This run uses the IHP SG13G2 PDK with a modified .lib file. The gates' delay, capacitance and power values were changed, so the results differ from those of the original IHP SG13G2. The other PDK files (.lef, .gds, wire RC) are unchanged.

**src/rtl/clk_div_ctrl.sv**
```systemverilog
// Programmable clock divider with a start/stop sequencer that only changes the
// divided clock on period boundaries, and a valid/ready port for new divisors.
module clk_div_ctrl #(
  parameter int WIDTH       = 32,
  parameter int DEFAULT_DIV = 4
) (
  input  logic             old_clock,
  input  logic             reset,
  input  logic             enable,
  input  logic             cfg_valid,
  input  logic [WIDTH-1:0] cfg_div,
  output logic             cfg_ready,
  output logic             cfg_err,
  output logic             new_clock,
  output logic             tick,
  output logic             running
);

  typedef enum logic [1:0] {
    IDLE     = 2'd0,
    RUN      = 2'd1,
    STOPPING = 2'd2
  } state_e;

  state_e           state_q, state_d;
  logic [WIDTH-1:0] counter_q, counter_d;
  logic [WIDTH-1:0] div_q, div_d;
  logic [WIDTH-1:0] pend_div_q, pend_div_d;
  logic             pend_q, pend_d;
  logic             new_clock_q, new_clock_d;
  logic             tick_q, tick_d;
  logic             cfg_err_q, cfg_err_d;

  logic active;
  logic wrap;
  logic accept;
  logic bad_div;

  assign active  = (state_q != IDLE);
  assign wrap    = active && (counter_q == div_q - WIDTH'(1));
  assign accept  = cfg_valid && !pend_q;
  assign bad_div = (cfg_div < WIDTH'(2));

  // NOTE: every _d gets its hold value first so no path through this block
  // leaves a signal unassigned, which would otherwise infer a latch.
  always_comb begin
    state_d     = state_q;
    counter_d   = counter_q;
    div_d       = div_q;
    pend_div_d  = pend_div_q;
    pend_d      = pend_q;
    cfg_err_d   = 1'b0;
    new_clock_d = active && (counter_q < (div_q >> 1));
    tick_d      = active && (counter_q == '0);

    unique case (state_q)
      IDLE: begin
        counter_d = '0;
        if (enable) state_d = RUN;
      end
      RUN: begin
        counter_d = wrap ? '0 : counter_q + WIDTH'(1);
        if (!enable) state_d = STOPPING;
      end
      STOPPING: begin
        counter_d = wrap ? '0 : counter_q + WIDTH'(1);
        // Re-enable wins over the stop so the waveform continues seamlessly.
        if (enable)    state_d = RUN;
        else if (wrap) state_d = IDLE;
      end
      default: begin
        state_d   = IDLE;
        counter_d = '0;
      end
    endcase

    if (wrap && pend_q) begin
      div_d  = pend_div_q;
      pend_d = 1'b0;
    end

    // Acceptance requires pend_q=0, so it never collides with an apply above.
    if (accept) begin
      if (bad_div) begin
        cfg_err_d = 1'b1;
      end else if (!active) begin
        div_d = cfg_div;
      end else begin
        pend_div_d = cfg_div;
        pend_d     = 1'b1;
      end
    end
  end

  // NOTE: sequential state uses non-blocking assignments so every register
  // samples pre-edge values, independent of statement order.
  always_ff @(posedge old_clock or negedge reset) begin
    if (!reset) begin
      state_q     <= IDLE;
      counter_q   <= '0;
      div_q       <= WIDTH'(DEFAULT_DIV);
      pend_div_q  <= '0;
      pend_q      <= 1'b0;
      new_clock_q <= 1'b0;
      tick_q      <= 1'b0;
      cfg_err_q   <= 1'b0;
    end else begin
      state_q     <= state_d;
      counter_q   <= counter_d;
      div_q       <= div_d;
      pend_div_q  <= pend_div_d;
      pend_q      <= pend_d;
      new_clock_q <= new_clock_d;
      tick_q      <= tick_d;
      cfg_err_q   <= cfg_err_d;
    end
  end

  assign cfg_ready = !pend_q;
  assign cfg_err   = cfg_err_q;
  assign new_clock = new_clock_q;
  assign tick      = tick_q;
  assign running   = active;

endmodule

```
**config.mk**
```make
export PLATFORM = ihp-sg13g2
export DESIGN_NAME = clk_div_ctrl
export DESIGN_NICKNAME = d
export VERILOG_FILES = /design/src/rtl/clk_div_ctrl.sv
export SDC_FILE = /design/constraint.sdc
export NUM_CORES = 1
export LEC_CHECK = 0
export CORE_ASPECT_RATIO = 0.7
export CORE_MARGIN = 18
export CORE_UTILIZATION = 45
export CTS_CLUSTER_DIAMETER = 60
export CTS_CLUSTER_SIZE = 4
export DETAILED_ROUTE_END_ITERATION = 12
export DONT_BUFFER_PORTS = 1
export LIB_FILES = /design/modified/sg13g2_stdcell_typ_1p20V_25C.lib
export SYNTH_ARGS = -nofsm -noshare
export SYNTH_HDL_FRONTEND = slang
export SYNTH_SLANG_ARGS = --single-unit
```
**constraint.sdc**
```tcl
create_clock -name old_clock -period 2.7 [get_ports old_clock]
set_clock_uncertainty 0.1 [all_clocks]
set_input_delay 0.27 -clock old_clock [delete_from_list [all_inputs] [get_ports old_clock]]
set_output_delay 0.27 -clock old_clock [all_outputs]
set_load 0.05 [all_outputs]
```
**ihp-sg13g2_excerpts/config.mk**
```make
# From ihp-sg13g2/config.mk (excerpt)
# A value set with ?= is a default, which the design's own settings replace.
export DONT_USE_CELLS += \
sg13g2_lgcp_1 \
sg13g2_sighold \
sg13g2_slgcp_1 \
sg13g2_dfrbp_2
export IO_PLACER_V ?= Metal2
export IO_PLACER_H ?= Metal3
export MIN_ROUTING_LAYER    ?= Metal2
export MAX_ROUTING_LAYER    ?= Metal5
```
**ihp-sg13g2_excerpts/tech.lef**
```lef
# From ihp-sg13g2/lef/sg13g2_tech.lef (excerpt)
LAYER Metal2
  TYPE ROUTING ;
  DIRECTION VERTICAL ;
  PITCH 0.48 ;
  WIDTH 0.20 ;
END Metal2
LAYER Metal3
  TYPE ROUTING ;
  DIRECTION HORIZONTAL ;
  PITCH 0.42 ;
  WIDTH 0.20 ;
END Metal3
LAYER Metal4
  TYPE ROUTING ;
  DIRECTION VERTICAL ;
  PITCH 0.48 ;
  WIDTH 0.20 ;
END Metal4
LAYER Metal5
  TYPE ROUTING ;
  DIRECTION HORIZONTAL ;
  PITCH 0.42 ;
  WIDTH 0.20 ;
END Metal5
# From ihp-sg13g2/lef/sg13g2_stdcell.lef (excerpt)
SITE CoreSite
  CLASS CORE ;
  SIZE 0.48 BY 3.78 ;
END CoreSite
```
**ihp-sg13g2_excerpts/setRC.tcl**
```tcl
# From ihp-sg13g2/setRC.tcl (excerpt)
# Resistance in kohm and capacitance in pF, per um of wire. Final timing uses extracted values instead.
set_layer_rc -layer Metal2 -resistance 2.53519E-03 -capacitance 1.69121E-04
set_layer_rc -layer Metal3 -resistance 1.54329E-03 -capacitance 1.82832E-04
set_layer_rc -layer Metal4 -resistance 6.31424E-04 -capacitance 1.66454E-04
set_layer_rc -layer Metal5 -resistance 6.84051E-04 -capacitance 8.57431E-05
set_wire_rc -signal -resistance 2.07259E-03 -capacitance 1.73072E-04
set_wire_rc -clock -resistance 2.48603E-03 -capacitance 1.44812E-04
```
**ihp-sg13g2_excerpts/modified/cells.lib**
```liberty
/* modified .lib: these are not the original PDK's values */
/* Excerpt of the modified library that the flow read. Cells: for some kinds of gate, the type with
   the most total area after synthesis of the first run. Some cells of the worst setup path after
   layout of the first run are included. Delay tables are given for some arcs of that path, cut to
   the rows and columns near its slews and loads. The other tables are samples, cut to their first
   index points. Other cells, attributes and tables are omitted. */
/* /design/modified/sg13g2_stdcell_typ_1p20V_25C.lib (modified) */
library (sg13g2_stdcell_typ_1p20V_25C) {
  delay_model : table_lookup;
  capacitive_load_unit (1,pf);
  leakage_power_unit : "1pW";
  time_unit : "1ns";
  voltage_unit : "1V";
  input_threshold_pct_fall : 50;
  input_threshold_pct_rise : 50;
  nom_voltage : 1.2;
  output_threshold_pct_fall : 50;
  output_threshold_pct_rise : 50;
  slew_lower_threshold_pct_fall : 20;
  slew_lower_threshold_pct_rise : 20;
  slew_upper_threshold_pct_fall : 80;
  slew_upper_threshold_pct_rise : 80;
  power_lut_template (POWER_7x7ds1) {
    variable_1 : input_transition_time;
    variable_2 : total_output_net_capacitance;
  }
  lu_table_template (TIMING_DELAY_7x7ds1) {
    variable_1 : input_net_transition;
    variable_2 : total_output_net_capacitance;
  }
  power_lut_template (passive_POWER_7x1ds1) {
    variable_1 : input_transition_time;
  }
  cell (sg13g2_a21oi_1) {
    area : 9.072;
    cell_leakage_power : 111.043;
    pin (Y) {
      direction : "output";
      function : "!((A1*A2)+B1)";
      max_capacitance : 0.3;
      timing () {
        related_pin : "A1";
        timing_sense : negative_unate;
        timing_type : combinational;
        cell_rise (TIMING_DELAY_7x7ds1) {
          index_1 ("0.0186, 0.0966, 0.174");
          index_2 ("0.001, 0.0234");
          values ( \
            "0.0473793, 0.18049", \
            "0.0733743, 0.213274", \
            "0.087604, 0.240837" \
          );
        }
      }
    }
    pin (A1) {
      direction : "input";
      capacitance : 0.00370712;
    }
    pin (A2) {
      direction : "input";
      capacitance : 0.00375087;
    }
    pin (B1) {
      direction : "input";
      capacitance : 0.0035403;
    }
  }
  cell (sg13g2_and4_1) {
    area : 14.5152;
    cell_leakage_power : 273.436;
    pin (X) {
      direction : "output";
      function : "(A*B*C*D)";
      max_capacitance : 0.3;
      timing () {
        related_pin : "A";
        timing_sense : positive_unate;
        timing_type : combinational;
        cell_rise (TIMING_DELAY_7x7ds1) {
          index_1 ("0.0186, 0.0966");
          index_2 ("0.001, 0.0234");
          values ( \
            "0.150194, 0.259578", \
            "0.189895, 0.300185" \
          );
        }
      }
    }
    pin (A) {
      direction : "input";
      capacitance : 0.00274893;
    }
    pin (B) {
      direction : "input";
      capacitance : 0.00289512;
    }
    pin (C) {
      direction : "input";
      capacitance : 0.00288978;
    }
    pin (D) {
      direction : "input";
      capacitance : 0.00289901;
    }
  }
  cell (sg13g2_buf_1) {
    area : 7.2576;
    cell_leakage_power : 145.618;
    pin (X) {
      direction : "output";
      function : "A";
      max_capacitance : 0.3;
    }
    pin (A) {
      direction : "input";
      capacitance : 0.00291977;
    }
  }
  cell (sg13g2_buf_2) {
    area : 9.072;
    pin (X) {
      direction : "output";
      function : "A";
      max_capacitance : 0.6;
      timing () {
        related_pin : "A";
        timing_sense : positive_unate;
        timing_type : combinational;
        cell_fall (TIMING_DELAY_7x7ds1) {
          index_1 ("0.0186, 0.0966, 0.174");
          index_2 ("0.001, 0.0468");
          values ( \
            "0.0573848, 0.115214", \
            "0.091489, 0.15054", \
            "0.113911, 0.174753" \
          );
        }
      }
    }
    pin (A) {
      direction : "input";
      capacitance : 0.00337885;
    }
  }
  cell (sg13g2_dfrbpq_1) {
    area : 48.9888;
    cell_leakage_power : 684.091;
    pin (Q) {
      direction : "output";
      function : "IQ";
      max_capacitance : 0.3;
      timing () {
        related_pin : "CLK";
        timing_sense : non_unate;
        timing_type : rising_edge;
        cell_fall (TIMING_DELAY_7x7ds1) {
          index_1 ("0.0186, 0.0966");
          index_2 ("0.0234, 0.039, 0.0648, 0.108");
          values ( \
            "0.280218, 0.3266, 0.403151, 0.531247", \
            "0.330783, 0.377348, 0.453859, 0.581753" \
          );
        }
      }
    }
    pin (CLK) {
      direction : "input";
      capacitance : 0.00335131;
      internal_power () {
        rise_power (passive_POWER_7x1ds1) {
          index_1 ("0.0186, 0.0966, 0.174");
          values ( \
            "0.00563387, 0.00543685, 0.00545032" \
          );
        }
      }
    }
    pin (D) {
      direction : "input";
      capacitance : 0.00171774;
    }
    pin (RESET_B) {
      direction : "input";
      capacitance : 0.00615486;
    }
    ff (IQ,IQN) {
      clear : "RESET_B'";
      clocked_on : "CLK";
      next_state : "D";
    }
  }
  cell (sg13g2_inv_1) {
    area : 5.4432;
    cell_leakage_power : 116.556;
    pin (Y) {
      direction : "output";
      function : "!(A)";
      max_capacitance : 0.3;
      timing () {
        related_pin : "A";
        timing_sense : negative_unate;
        timing_type : combinational;
        cell_rise (TIMING_DELAY_7x7ds1) {
          index_1 ("0.0186, 0.0966");
          index_2 ("0.001, 0.0234, 0.039");
          values ( \
            "0.0248833, 0.102725, 0.155046", \
            "0.0481984, 0.154129, 0.208534" \
          );
        }
      }
    }
    pin (A) {
      direction : "input";
      capacitance : 0.00352696;
    }
  }
  cell (sg13g2_mux2_1) {
    area : 18.144;
    cell_leakage_power : 374.435;
    pin (X) {
      direction : "output";
      function : "(!S*A0)+(S*A1)";
      max_capacitance : 0.3;
      timing () {
        related_pin : "A0";
        timing_sense : positive_unate;
        timing_type : combinational;
        cell_rise (TIMING_DELAY_7x7ds1) {
          index_1 ("0.0186, 0.0966, 0.174");
          index_2 ("0.001, 0.0234, 0.039");
          values ( \
            "0.0699862, 0.132546, 0.171869", \
            "0.101446, 0.1643, 0.203709", \
            "0.122854, 0.1865, 0.226035" \
          );
        }
      }
    }
    pin (A0) {
      direction : "input";
      capacitance : 0.00383716;
    }
    pin (A1) {
      direction : "input";
      capacitance : 0.00398076;
    }
    pin (S) {
      direction : "input";
      capacitance : 0.00696943;
    }
  }
  cell (sg13g2_nand3_1) {
    area : 9.072;
    cell_leakage_power : 116.828;
    pin (Y) {
      direction : "output";
      function : "!(A*B*C)";
      max_capacitance : 0.3;
      internal_power () {
        related_pin : "C";
        rise_power (POWER_7x7ds1) {
          index_1 ("0.0186, 0.0966, 0.174");
          index_2 ("0.001, 0.0234");
          values ( \
            "0.00211882, 0.00212955", \
            "0.00192754, 0.00203343", \
            "0.0019815, 0.00198262" \
          );
        }
      }
    }
    pin (A) {
      direction : "input";
      capacitance : 0.00357091;
    }
    pin (B) {
      direction : "input";
      capacitance : 0.00373177;
    }
    pin (C) {
      direction : "input";
      capacitance : 0.00369417;
    }
  }
  cell (sg13g2_nand4_1) {
    area : 10.8864;
    pin (Y) {
      direction : "output";
      function : "!(A*B*C*D)";
      max_capacitance : 0.3;
      timing () {
        related_pin : "D";
        timing_sense : negative_unate;
        timing_type : combinational;
        cell_fall (TIMING_DELAY_7x7ds1) {
          index_1 ("0.0966, 0.174");
          index_2 ("0.001, 0.0234");
          values ( \
            "0.108794, 0.289985", \
            "0.1265, 0.313436" \
          );
        }
      }
    }
    pin (A) {
      direction : "input";
      capacitance : 0.00356008;
    }
    pin (B) {
      direction : "input";
      capacitance : 0.00373282;
    }
    pin (C) {
      direction : "input";
      capacitance : 0.00375605;
    }
    pin (D) {
      direction : "input";
      capacitance : 0.00371918;
    }
  }
  cell (sg13g2_nor2b_1) {
    area : 9.072;
    cell_leakage_power : 125.048;
    pin (Y) {
      direction : "output";
      function : "!(A+!B_N)";
      max_capacitance : 0.3;
      internal_power () {
        related_pin : "B_N";
        rise_power (POWER_7x7ds1) {
          index_1 ("0.0186, 0.0966, 0.174");
          index_2 ("0.001, 0.0234");
          values ( \
            "0.00423486, 0.0043972", \
            "0.00413817, 0.00434596", \
            "0.0041058, 0.00429665" \
          );
        }
      }
    }
    pin (A) {
      direction : "input";
      capacitance : 0.00289425;
    }
    pin (B_N) {
      direction : "input";
      capacitance : 0.00224327;
    }
  }
  cell (sg13g2_nor4_2) {
    area : 21.7728;
    pin (Y) {
      direction : "output";
      function : "!(A+B+C+D)";
      max_capacitance : 0.6;
      timing () {
        related_pin : "C";
        timing_sense : negative_unate;
        timing_type : combinational;
        cell_rise (TIMING_DELAY_7x7ds1) {
          index_1 ("0.174, 0.3294");
          index_2 ("0.001, 0.0468");
          values ( \
            "0.150742, 0.479455", \
            "0.176993, 0.536051" \
          );
        }
      }
    }
    pin (A) {
      direction : "input";
      capacitance : 0.00570129;
    }
    pin (B) {
      direction : "input";
      capacitance : 0.00565999;
    }
    pin (C) {
      direction : "input";
      capacitance : 0.00561534;
    }
    pin (D) {
      direction : "input";
      capacitance : 0.00547863;
    }
  }
  cell (sg13g2_o21ai_1) {
    area : 9.072;
    cell_leakage_power : 138.038;
    pin (Y) {
      direction : "output";
      function : "!((A1+A2)*B1)";
      max_capacitance : 0.3;
      timing () {
        related_pin : "A1";
        timing_sense : negative_unate;
        timing_type : combinational;
        cell_rise (TIMING_DELAY_7x7ds1) {
          index_1 ("0.0186, 0.0966");
          index_2 ("0.001, 0.0234");
          values ( \
            "0.0568153, 0.190083", \
            "0.0810461, 0.217627" \
          );
        }
      }
    }
    pin (A1) {
      direction : "input";
      capacitance : 0.00451788;
    }
    pin (A2) {
      direction : "input";
      capacitance : 0.0044764;
    }
    pin (B1) {
      direction : "input";
      capacitance : 0.0043009;
    }
  }
  cell (sg13g2_or4_1) {
    area : 14.5152;
    cell_leakage_power : 121.627;
    pin (X) {
      direction : "output";
      function : "(A+B+C+D)";
      max_capacitance : 0.3;
      timing () {
        related_pin : "A";
        timing_sense : positive_unate;
        timing_type : combinational;
        cell_rise (TIMING_DELAY_7x7ds1) {
          index_1 ("0.0186, 0.0966, 0.174");
          index_2 ("0.001, 0.0234, 0.039");
          values ( \
            "0.0695765, 0.141307, 0.186817", \
            "0.113949, 0.185522, 0.231048", \
            "0.144611, 0.217456, 0.262816" \
          );
        }
      }
    }
    pin (A) {
      direction : "input";
      capacitance : 0.00351948;
    }
    pin (B) {
      direction : "input";
      capacitance : 0.00339612;
    }
    pin (C) {
      direction : "input";
      capacitance : 0.00335157;
    }
    pin (D) {
      direction : "input";
      capacitance : 0.00323991;
    }
  }
  cell (sg13g2_xnor2_1) {
    area : 14.5152;
    cell_leakage_power : 344.738;
    pin (Y) {
      direction : "output";
      function : "!(A^B)";
      max_capacitance : 0.3;
      timing () {
        related_pin : "B";
        timing_sense : non_unate;
        timing_type : combinational;
        cell_fall (TIMING_DELAY_7x7ds1) {
          index_1 ("0.0966, 0.174, 0.3294");
          index_2 ("0.001, 0.0234");
          values ( \
            "0.0891404, 0.229108", \
            "0.109986, 0.27018", \
            "0.136887, 0.337958" \
          );
        }
      }
    }
    pin (A) {
      direction : "input";
      capacitance : 0.00567801;
    }
    pin (B) {
      direction : "input";
      capacitance : 0.00513919;
    }
  }
}
```
(results with the modified .lib)
== The excerpt's cells in the synthesized netlist of the first run ==
Instances and area
  dfrbpq_1: count 102, total area 4996.9 um2
  nor2b_1: count 88, total area 798.3 um2
  nand3_1: count 84, total area 762.0 um2
  mux2_1: count 40, total area 725.8 um2
  xnor2_1: count 47, total area 682.2 um2
  o21ai_1: count 55, total area 499.0 um2
  buf_1: count 43, total area 312.1 um2
  buf_2: count 21, total area 190.5 um2
  a21oi_1: count 18, total area 163.3 um2
  inv_1: count 24, total area 130.6 um2
  nand4_1: count 12, total area 130.6 um2
  nor4_2: count 5, total area 108.9 um2
  and4_1: count 7, total area 101.6 um2
  or4_1: count 5, total area 72.6 um2
  other types (19): count 264, total area 2529.0 um2
  total: count 815, total area 12203.4 um2

== Cell delays on the worst setup path of the routed design of the first run ==
Loads are pin plus wire capacitance. Wire resistance can move a delay away from a plain table lookup.
Start of the path
  path type: register to register
  launch clock arrival: 0.3067 ns
Arc by arc
  dfrbpq_1: arc CLK -> Q, edge in and out rise -> fall, wire delay to the input 0.0000 ns, input slew 0.0294 ns, output load 0.0460 pF, arc delay 0.3533 ns, arrival at the output 0.6600 ns
  nor4_2: arc C -> Y, edge in and out fall -> rise, wire delay to the input 0.0014 ns, input slew 0.1954 ns, output load 0.0103 pF, arc delay 0.2216 ns, arrival at the output 0.8830 ns
  nand3b_1: arc B -> Y, edge in and out rise -> fall, wire delay to the input 0.0001 ns, input slew 0.1825 ns, output load 0.0154 pF, arc delay 0.2022 ns, arrival at the output 1.0852 ns
  buf_1: arc A -> X, edge in and out fall -> fall, wire delay to the input 0.0002 ns, input slew 0.1628 ns, output load 0.0150 pF, arc delay 0.1303 ns, arrival at the output 1.2158 ns
  nor4_1: arc C -> Y, edge in and out fall -> rise, wire delay to the input 0.0001 ns, input slew 0.0543 ns, output load 0.0071 pF, arc delay 0.2085 ns, arrival at the output 1.4244 ns
  xnor2_1: arc B -> Y, edge in and out rise -> fall, wire delay to the input 0.0001 ns, input slew 0.2094 ns, output load 0.0148 pF, arc delay 0.2204 ns, arrival at the output 1.6449 ns
  nor4_2: arc A -> Y, edge in and out fall -> rise, wire delay to the input 0.0003 ns, input slew 0.1550 ns, output load 0.0098 pF, arc delay 0.2329 ns, arrival at the output 1.8781 ns
  nand4_1: arc D -> Y, edge in and out rise -> fall, wire delay to the input 0.0001 ns, input slew 0.1701 ns, output load 0.0060 pF, arc delay 0.1673 ns, arrival at the output 2.0455 ns
  buf_4: arc A -> X, edge in and out fall -> fall, wire delay to the input 0.0001 ns, input slew 0.1194 ns, output load 0.0340 pF, arc delay 0.1224 ns, arrival at the output 2.1679 ns
  buf_2: arc A -> X, edge in and out fall -> fall, wire delay to the input 0.0006 ns, input slew 0.0395 ns, output load 0.0428 pF, arc delay 0.1188 ns, arrival at the output 2.2873 ns
  buf_1: arc A -> X, edge in and out fall -> fall, wire delay to the input 0.0011 ns, input slew 0.0735 ns, output load 0.0208 pF, arc delay 0.1179 ns, arrival at the output 2.4063 ns
  o21ai_1: arc A1 -> Y, edge in and out fall -> rise, wire delay to the input 0.0002 ns, input slew 0.0688 ns, output load 0.0113 pF, arc delay 0.1344 ns, arrival at the output 2.5409 ns
  nand3_1: arc B -> Y, edge in and out rise -> fall, wire delay to the input 0.0002 ns, input slew 0.1303 ns, output load 0.0037 pF, arc delay 0.1050 ns, arrival at the output 2.6461 ns
End of the path
  data arrival time: 2.6462 ns
  required time: 2.7420 ns
  slack: 0.0959 ns

(results with the modified .lib)
==> results of run 1 <==
==> layer usage <==
layer | up-vias | track usage [%]
Metal1 | 3014 | -
Metal2 | 2885 | 18.8
Metal3 | 144 | 16.3
Metal4 | 4 | 0.0756
Metal5 | - | 0
==> state kept, by name, summed over array words and instances, names as in the netlist <==
signal and count:
cfg_err 1, counter_q 32, div_q 32, new_clock 1, pend_div_q 32, pend_q 1
state_q 2, tick 1
==> worst paths after layout <==
kind                                                start                         end  slack [ns]  cells after the start
min in group old_clock                         cfg_div[5]          div_q[5]$_DFF_PN0_        0.01                      2
worst max register to register        div_q[24]$_DFF_PN0_         div_q[25]$_DFF_PN0_         0.1                     12
worst max-delay path                  div_q[24]$_DFF_PN0_         div_q[25]$_DFF_PN0_         0.1                     12
worst min-delay path                                reset  pend_div_q[22]$_DFFE_PN0P_      -0.005                      0
worst min register to register  pend_div_q[1]$_DFFE_PN0P_   pend_div_q[1]$_DFFE_PN0P_        0.29                      1
max in group asynchronous                           reset     counter_q[15]$_DFF_PN0_        2.39                      0
==> per-stage QoR <==
| step | hold WS [ns] | area, um2 | setup slack, ns | std cells | power [mW] |
|---|---|---|---|---|---|
| after floorplan | 0.236 | 12200 | 0.469 | 815 | 1.29 |
| after global placement | 0.238 | 12300 | 0.125 | 834 | 1.35 |
| after detailed placement | 0.240 | 12300 | 0.0610 | 834 | 1.36 |
| after CTS | 0.000279 | 13700 | 0.0341 | 895 | 2.58 |
| after global routing | 0.000116 | 13800 | 0.00402 | 896 | 2.67 |
| final | -0.00502 | 13800 | 0.0959 | 896 | 2.57 |
==> cell families (layout without fill, tap and decap cells) <==
| kind of cell | after synthesis | after routing | synth area share, % |
|---|---|---|---|
| xor+xnor | 67 | 67 | 7.97 |
| mux | 40 | 40 | 5.95 |
| buf+inv | 93 | 174 | 5.93 |
| compound gates | 87 | 87 | 6.87 |
| flops | 102 | 102 | 40.9 |
| simple gates | 426 | 426 | 32.3 |
==> cells in the final DEF (no fill, tap or decap), drive strengths merged <==
cell	Yosys	layout
buf	69	105
dfrbpq	102	102
nor2b	88	88
nand3	84	84
nor2	56	56
nand2	56	56
o21ai	55	55
xnor2	47	47
nor4	42	42
mux2	40	40
dlygate4sd3	0	35
inv	24	34
nand2b	32	32
xor2	20	20
a21oi	18	18
nor3	17	17
nand4	12	12
and2	8	8
and4	7	7
nand3b	7	7
a22oi	6	6
a221oi	5	5
or4	5	5
or2	4	4
and3	4	4
or3	4	4
a21o	3	3
==> critical path, cell delays in order, from the launching register on <==
cell and delay [ns]:
dfrbpq_1 0.35, nor4_2 0.22, nand3b_1 0.20, buf_1 0.13, nor4_1 0.21, xnor2_1 0.22
nor4_2 0.23, nand4_1 0.17, buf_4 0.12, buf_2 0.12, buf_1 0.12, o21ai_1 0.13
nand3_1 0.11
==> final cells by class <==
class	instances	area, um2
Multi-Input combinational cell	620	6550
Clock buffer	17	749
Timing Repair Buffer	123	1300
Inverter	24	131
Fill cell	1489	12900
Sequential cell	102	5000
Clock inverter	10	54.4
==> report_power, final <==
part / total (mW) / internal [mW] / switching [mW]
combinational: 0.284 / 0.108 / 0.176
clock: 1.18 / 0.627 / 0.554
sequential: 1.10 / 1.07 / 0.0340
total: 2.57 / 1.80 / 0.765
==> repair_timing <==
item                                    CTS  global route
hold buffers                             34             1
resized for setup                         0             9
hold endpoints to repair                 44             1
endpoints found under the setup margin    0            57
setup buffers                             0             0
==> impl_metrics.csv, run 1 <==
group,metric,value,unit
status,status,"complete, but fails checks",
status,violations,"hold timing, fanout limit",
synthesis,avgSynthCellArea,15.0,um2
synthesis,synth_cell_types,33,
synthesis,ys_warn_count,1,
synthesis,synth_most_common_cell,"dfrbpq_1",
final_layout,syn_to_final_growth,12.9,%
clock_network,cts_sinks,102,
timing,finalSetupTns,0,ns
synthesis,ys_ff_latch,102,
clock_network,clk_latency,0.32,ns
timing,setup_viol,0,
synthesis,synth_area,12200,um2
clock_network,cts_tree,"done",
clock_network,htreeDepth,4,
drt,drt_iter0_drc,306,
timing,drv_fanout,1,
setup_path,crit_type,"reg -> reg",
timing,worst_pin_slew,0.365,ns
final_layout,final_nets,924,
clock_network,path_clk_slew,0.03,ns
drt,dr.max_layer_used,"Metal5",
drt,routed-wl-metal4,779,um
final_layout,post-route-util,51.6,%
timing,period_minus_slack,2.60,ns
timing,slew_viol_final,0,
timing,post-route-period-util,96.4,%
drt,routedWlPerCell,29.4,um
synthesis,yosysTopAreaCell,"dfrbpq_1",
drt,drt.antenna.violating_nets,0,
floorplanning,io_pins,41,
synthesis,ys_top_cells_by_area,"dfrbpq_1 (41%), nor2b_1 (6.5%), nand3_1 (6.2%)",
grt,overflow,0,
grt,antenna_found_initial,0,
synthesis,yosysSeqAreaShare,40.9,%
setup_path,worstPathArrival,2.65,ns
drt,viasPerCell,6.75,
synthesis,syn-num-nets,851,
synthesis,synth_top_area_share,40.9,%
clock_network,numCtsBuffers,17,
timing,slew_headroom,85.5,%
run,drv_cap,0,
power_and_ir_drop,leakagePower,1070,nW
drt,drc_errors,0,
setup_path,cp-end-kind,"flip-flop",
synthesis,syn_inst,815,
setup_path,cp_max_fo,8,
place,gp_congestion,0.511,
grt,grt_pass1_vias,6276,
synthesis,ys.flop_type,"dfrbpq_1",
clock_network,cts-root-buf,"buf_8",
drt,wl,26.4,mm
power_and_ir_drop,vdd_ir_drop_max,9990,uV
place,dp_hpwl,19.8,mm
clock_network,ctsLongestPathBuffers,2,
grt,track_usage,8.74,%
drt,wl_metal2,11.9,mm
drt,first_pass_iters,5,
grt,grt_pass1_wl,41.6,mm
timing,rsz0062_at_grt,"false",
worst_hold_path,hold_class,"in -> async",
drt,routed-via-count,6047,
timing,max_freq,384,MHz
floorplanning,rows,36,
floorplanning,die_h,174,um
final_layout,n_antenna_cell,0,
drt,metal3_length,13.7,mm
place,portBuffers,0,
synthesis,synth_common_cells,"dfrbpq_1 (102), nor2b_1 (88), nand3_1 (84), nor2_1 (56)",
floorplanning,die_w,233,um
floorplanning,start_util,45.7,%
floorplanning,dieArea,40500,um2
timing,finalHoldWorstSlack,-0.00502,ns
grt,grt_max_degree,103,
floorplanning,core_area,26700,um2
setup_path,required,2.74,ns
floorplanning,nWellTaps,0,
setup_path,startpoint_type,"flip-flop",
timing,hold_viol_final,4,
final_layout,layout-drive-gt1-share,5.25,%
power_and_ir_drop,power_density,186,nW/um2
Note: power is estimated with default switching activity, not from simulation.
==> run 2: changes to the inputs <==
--- a/config.mk
+++ b/config.mk
@@ -5,6 +5,7 @@
 export SDC_FILE = /design/constraint.sdc
 export NUM_CORES = 1
 export LEC_CHECK = 0
+export ABC_CLOCK_PERIOD_IN_PS = 2600
 export CORE_ASPECT_RATIO = 0.7
 export CORE_MARGIN = 18
 export CORE_UTILIZATION = 45
==> constraint.sdc (replaced) <==
create_clock -name old_clock -period 2.6 [get_ports old_clock]
set_clock_uncertainty 0.1 [all_clocks]
set_input_delay 0.26 -clock old_clock [delete_from_list [all_inputs] [get_ports old_clock]]
set_output_delay 0.26 -clock old_clock [all_outputs]
set_load 0.05 [all_outputs]
(results with the modified .lib)
==> run 2 against run 1 <==
Against the previous run: critical path depth did not move; die area unchanged; global-route usage fell by 0.12 points; routed wire length decreased by 1.5%; clock power rose by 3%; sequential share of layout area down 0.62 points; the run still ends with hold timing, fanout limit unresolved; total power is 3.9% higher; sequential power rose by 4%; setup slack improved by 0.025 ns.
==> impl_metrics.csv, run 2 (synthesized netlist as in run 1, its figures left out) <==
group,metric,value,unit
status,status,"complete, but fails checks",
status,violations,"hold timing, fanout limit",
timing,max_freq,403,MHz
place,portBuffers,0,
power_and_ir_drop,p_total,2.67,mW
drt,routed-via-count,5913,
final_layout,post-route-util,52.5,%
drt,wl,26.0,mm
final_layout,final_common_cell,"dfrbpq_1",
power_and_ir_drop,vdd_ir_drop_max,3840,uV
timing,post-route-period-util,95.4,%
setup_path,worstPathArrival,2.53,ns
drt,metal3_length,13.4,mm
worst_hold_path,hold_class,"in -> async",
setup_path,slowest_stage,"and4_1",
timing,setup_viol,0,
clock_network,ctsLongestPathBuffers,2,
power_and_ir_drop,leakagePower,1070,nW
clock_network,clk_latency,0.32,ns
drt,drc_errors,0,
setup_path,required,2.65,ns
timing,period_minus_slack,2.48,ns
floorplanning,die_w,233,um
setup_path,crit_type,"reg -> reg",
place,pre_cts_ws,0.0360,ns
clock_network,cts_tree,"done",
floorplanning,io_pins,41,
clock_network,cts-root-buf,"buf_8",
final_layout,reg_top3,"counter_q (32), div_q (32), pend_div_q (32)",
place,place_area,12500,um2
setup_path,cp-end-kind,"flip-flop",
final_layout,syn_to_final_growth,14.9,%
grt,antenna_found_initial,0,
drt,routedWlPerCell,28.5,um
floorplanning,nWellTaps,0,
floorplanning,rows,36,
clock_network,numCtsBuffers,17,
floorplanning,core_area,26700,um2
drt,drt.antenna.violating_nets,0,
run,drv_cap,0,
drt,viasPerCell,6.49,
timing,worst_pin_slew,0.330,ns
drt,routed-wl-metal4,672,um
place,dp_hpwl,19.7,mm
timing,slew_headroom,86.8,%
timing,layout_setup_ws,0.121,ns
setup_path,reg2reg_setup_slack,0.12,ns
timing,hold_viol_final,9,
grt,grt_pass1_vias,6244,
final_layout,layout-drive-gt1-share,6.59,%
drt,wl_metal2,11.9,mm
clock_network,htreeDepth,4,
grt,grt_max_degree,103,
floorplanning,die_h,174,um
grt,track_usage,8.62,%
grt,grt_pass1_wl,41.2,mm
timing,drv_fanout,1,
timing,slew_viol_final,0,
final_layout,final_nets,939,
final_layout,n_antenna_cell,0,
drt,first_pass_iters,4,
floorplanning,dieArea,40500,um2
floorplanning,start_util,45.7,%
timing,finalSetupTns,0,ns
clock_network,cts_sinks,102,
timing,finalHoldWorstSlack,-0.0149,ns
final_layout,fin_area,14000,um2
setup_path,cp_max_fo,8,
setup_path,startpoint_type,"flip-flop",
drt,drt_iter0_drc,361,
place,gp_congestion,0.508,
clock_network,path_clk_slew,0.03,ns
final_layout,mostFrequentLayoutCells,"dfrbpq_1 (101), nor2b_1 (88), nand3_1 (84)",
grt,overflow,0,
setup_path,worstPathCellList,"nand2b_1 > or4_1 > nor4_1 > buf_1 > mux2_1 > nor4_2 > and4_1 > buf_8 > buf_8 > buf_1 > nand3_1 > nand3_1",
power_and_ir_drop,power_density,190,nW/um2
setup_path,cpPeakStageDelay,0.31,ns
final_layout,nFillCells,1473,
-- run 2: repair_timing --
| item | in CTS | in global routing |
|---|---|---|
| resized for setup | 0 | 16 |
| hold buffers | 35 | 1 |
| endpoints found under the setup margin | 0 | 56 |
| hold endpoints to repair | 49 | 1 |
| setup buffers | 0 | 6 |
-- run 2: worst paths after layout --
path | from | endpoint | depth (start not counted)
min reg2reg | pend_div_q[1]$_DFFE_PN0P_ | pend_div_q[1]$_DFFE_PN0P_ | 1
min | reset | pend_div_q[22]$_DFFE_PN0P_ | 0
min in group old_clock | cfg_div[7] | div_q[7]$_DFF_PN0_ | 2
max reg2reg | div_q[3]$_DFF_PN0_ | div_q[1]$_DFF_PN0_ | 12
max | div_q[3]$_DFF_PN0_ | div_q[1]$_DFF_PN0_ | 12
max in group asynchronous | reset | pend_div_q[19]$_DFFE_PN0P_ | 1
-- run 2: final cells by class --
cell class | instances | area, um2 | area share [%]
Sequential cell | 102 | 5000 | 35.6
Multi-Input combinational cell | 620 | 6590 | 47.0
Timing Repair Buffer | 138 | 1500 | 10.7
Clock inverter | 10 | 54.4 | 0.388
Clock buffer | 17 | 749 | 5.34
Inverter | 24 | 132 | 0.945
-- run 2: power by group --
part	internal, mW	switching (mW)
clock	0.651	0.573
sequential	1.11	0.0350
combinational	0.116	0.183
-- run 2: per-stage QoR --
stage,hold WS [ns],std cells
5_1_grt,0.00590,911
3_5_place_dp,0.230,842
6_report,-0.0149,911
2_1_floorplan,0.226,815
3_3_place_gp,0.228,841
4_1_cts,0.000444,904
-- run 2: routing by layer --
layer   share of wire (%)  vias up  GRT usage [%]
Metal3                 52      107           16.0
Metal5              0.019        -              0
Metal4                2.6        2          0.184
Metal1                  -     3047              -
Metal2                 46     2757           18.5
-- run 2: worst max-delay path, delay by kind of cell, from the launching register on --
| kind | cells | cell delay [ns] |
|---|---|---|
| flip-flops | 1 | 0.27 |
| multiplexers | 1 | 0.15 |
| buffers and inverters | 4 | 0.46 |
| AND/OR/NAND/NOR | 7 | 1.35 |
==> run 3: changes to the inputs <==
--- a/config.mk
+++ b/config.mk
@@ -6,13 +6,13 @@
 export NUM_CORES = 1
 export LEC_CHECK = 0
 export ABC_CLOCK_PERIOD_IN_PS = 2600
+export BUFFER_PORTS_ARGS = -buffer_cell sg13g2_buf_4
 export CORE_ASPECT_RATIO = 0.7
 export CORE_MARGIN = 18
 export CORE_UTILIZATION = 45
 export CTS_CLUSTER_DIAMETER = 60
 export CTS_CLUSTER_SIZE = 4
 export DETAILED_ROUTE_END_ITERATION = 12
-export DONT_BUFFER_PORTS = 1
 export LIB_FILES = /design/modified/sg13g2_stdcell_typ_1p20V_25C.lib
 export SYNTH_ARGS = -nofsm -noshare
 export SYNTH_HDL_FRONTEND = slang
(results with the modified .lib)
==> run 3 against run 2 <==
Against the previous run: the run ends with fanout limit unresolved; count of clock-buffer cells in the layout unchanged; flip-flop and latch count did not move; sequential power is essentially flat; global-route usage up 0.057 points; routed wire length decreased by 0.66%; non-clock buffer count increased by 21; die area unchanged; clock power about the same; largest power group unchanged; highest routed layer is now Metal4.
==> impl_metrics.csv, run 3 (synthesized netlist as in run 1, its figures left out) <==
group,metric,value,unit
final_layout,syn_to_final_growth,15.0,%
status,violations,"fanout limit",
timing,hold_viol_final,0,
clock_network,clk_latency,0.32,ns
setup_path,slowest_stage,"dfrbpq_1",
floorplanning,die_h,174,um
setup_path,cpMostUsedCell,"nand3_1",
setup_path,cp_max_fo,8,
setup_path,crit_type,"reg -> reg",
timing,slew_headroom,86.7,%
drt,routedWlPerCell,27.7,um
drt,drt_iter0_drc,348,
worst_hold_path,hold_class,"in -> reg",
timing,period_minus_slack,2.43,ns
drt,dr.max_layer_used,"Metal4",
floorplanning,start_util,45.7,%
final_layout,final_nets,960,
place,portBuffers,40,
grt,grt_pass1_wl,41.1,mm
drt,viasPerCell,6.35,
power_and_ir_drop,power_density,192,nW/um2
setup_path,critical-path-top-delay-family,"simple AND/OR/NAND/NOR gates",
setup_path,cpPeakStageDelay,0.31,ns
place,gp_congestion,0.520,
timing,slew_viol_final,0,
timing,post-route-period-util,93.6,%
power_and_ir_drop,p_total,2.70,mW
setup_path,worstPathArrival,2.49,ns
clock_network,cts-root-buf,"buf_8",
final_layout,n_antenna_cell,0,
floorplanning,nWellTaps,0,
place,dp_hpwl,20.7,mm
drt,metal3_length,13.6,mm
final_layout,reg_top3,"counter_q (32), div_q (32), pend_div_q (32)",
run,drv_cap,0,
timing,rsz0062_at_grt,"false",
floorplanning,dieArea,40500,um2
grt,grt_pass1_vias,6283,
clock_network,cts_tree,"done",
floorplanning,io_pins,41,
power_and_ir_drop,leakagePower,1060,nW
final_layout,final_common_cell,"dfrbpq_1",
drt,wl,25.8,mm
clock_network,htreeDepth,4,
timing,setup_viol,0,
drt,wl_metal2,11.8,mm
timing,finalHoldWorstSlack,0.0384,ns
timing,max_freq,411,MHz
drt,drc_errors,0,
status,status,"complete, but fails checks",
timing,worst_pin_slew,0.334,ns
clock_network,cts_sinks,102,
grt,track_usage,8.68,%
floorplanning,rows,36,
floorplanning,die_w,233,um
grt,overflow,0,
drt,drt.antenna.violating_nets,0,
power_and_ir_drop,vdd_ir_drop_max,3900,uV
clock_network,path_clk_slew,0.03,ns
drt,first_pass_iters,5,
final_layout,mostFrequentLayoutCells,"dfrbpq_1 (102), buf_1 (99), nor2b_1 (88)",
timing,finalSetupTns,0,ns
final_layout,layout-drive-gt1-share,9.87,%
timing,drv_fanout,1,
floorplanning,core_area,26700,um2
drt,routed-wl-metal4,441,um
setup_path,required,2.65,ns
clock_network,numCtsBuffers,17,
setup_path,worstPathCellList,"or2_1 > or4_1 > nor4_1 > xnor2_1 > nor4_2 > and4_1 > buf_8 > buf_1 > nand3_1 > nand3_1",
setup_path,cp-end-kind,"flip-flop",
grt,antenna_found_initial,0,
drt,routed-via-count,5919,
setup_path,startpoint_type,"flip-flop",
setup_path,path_buf_inv,2,
clock_network,ctsLongestPathBuffers,2,
grt,grt_max_degree,17,
run 3: cell types whose count changed in the layout (fill, tap and decap cells not counted), moves of 4 or more:
cell,before,now
dlygate4sd3_1,36,1
buf_2,7,12
buf_8,9,5
buf_4,4,43
buf_1,83,99
run 3: metrics by stage:
| step | setup slack (ns) | cell area (um2) | util (%) | instances |
|---|---|---|---|---|
| 6_report | 0.166 | 14000 | 52.6 | 932 |
| 5_1_grt | 0.0118 | 14000 | 52.6 | 932 |
| 4_1_cts | 0.0885 | 14000 | 52.3 | 931 |
| 3_5_place_dp | 0.108 | 13100 | 49.2 | 903 |
| 3_3_place_gp | 0.107 | 13100 | 49.2 | 903 |
| 2_1_floorplan | 0.369 | 12200 | - | 815 |
run 3: final timing paths:
| check | cells past startpoint | start | to | slack, ns |
|---|---|---|---|---|
| max | 10 | div_q[1]$_DFF_PN0_ | div_q[1]$_DFF_PN0_ | 0.17 |
| min | 2 | cfg_div[0] | pend_div_q[0]$_DFFE_PN0P_ | 0.04 |
| max reg2reg | 10 | div_q[1]$_DFF_PN0_ | div_q[1]$_DFF_PN0_ | 0.17 |
| min reg2reg | 1 | pend_div_q[10]$_DFFE_PN0P_ | pend_div_q[10]$_DFFE_PN0P_ | 0.28 |
| max in group asynchronous | 4 | reset | pend_div_q[6]$_DFFE_PN0P_ | 1.55 |
| min in group asynchronous | 1 | reset | div_q[16]$_DFF_PN0_ | 0.11 |
run 3: what timing repair did:
action	4_1_cts	5_1_grt
hold buffers	1	0
hold endpoints to repair	2	0
endpoints found under the setup margin	0	62
setup buffers	0	1
resized for setup	0	8
run 3: final cells by class:
class / instances / area [um2]
Inverter: 24 / 131
Fill cell: 1472 / 12700
Clock inverter: 10 / 54.4
Sequential cell: 102 / 5000
Multi-Input combinational cell: 620 / 6550
Clock buffer: 17 / 749
Timing Repair Buffer: 159 / 1560
run 3: per-layer routing:
| layer | up-vias | track usage, % |
|---|---|---|
| Metal1 | 3087 | - |
| Metal3 | 91 | 16.3 |
| Metal5 | - | 0 |
| Metal4 | 0 | 0 |
| Metal2 | 2741 | 18.5 |
run 3: power breakdown:
group	internal (mW)	switching, mW
Clock	0.651	0.575
Combinational	0.117	0.225
Sequential	1.11	0.0236
Total	1.87	0.823
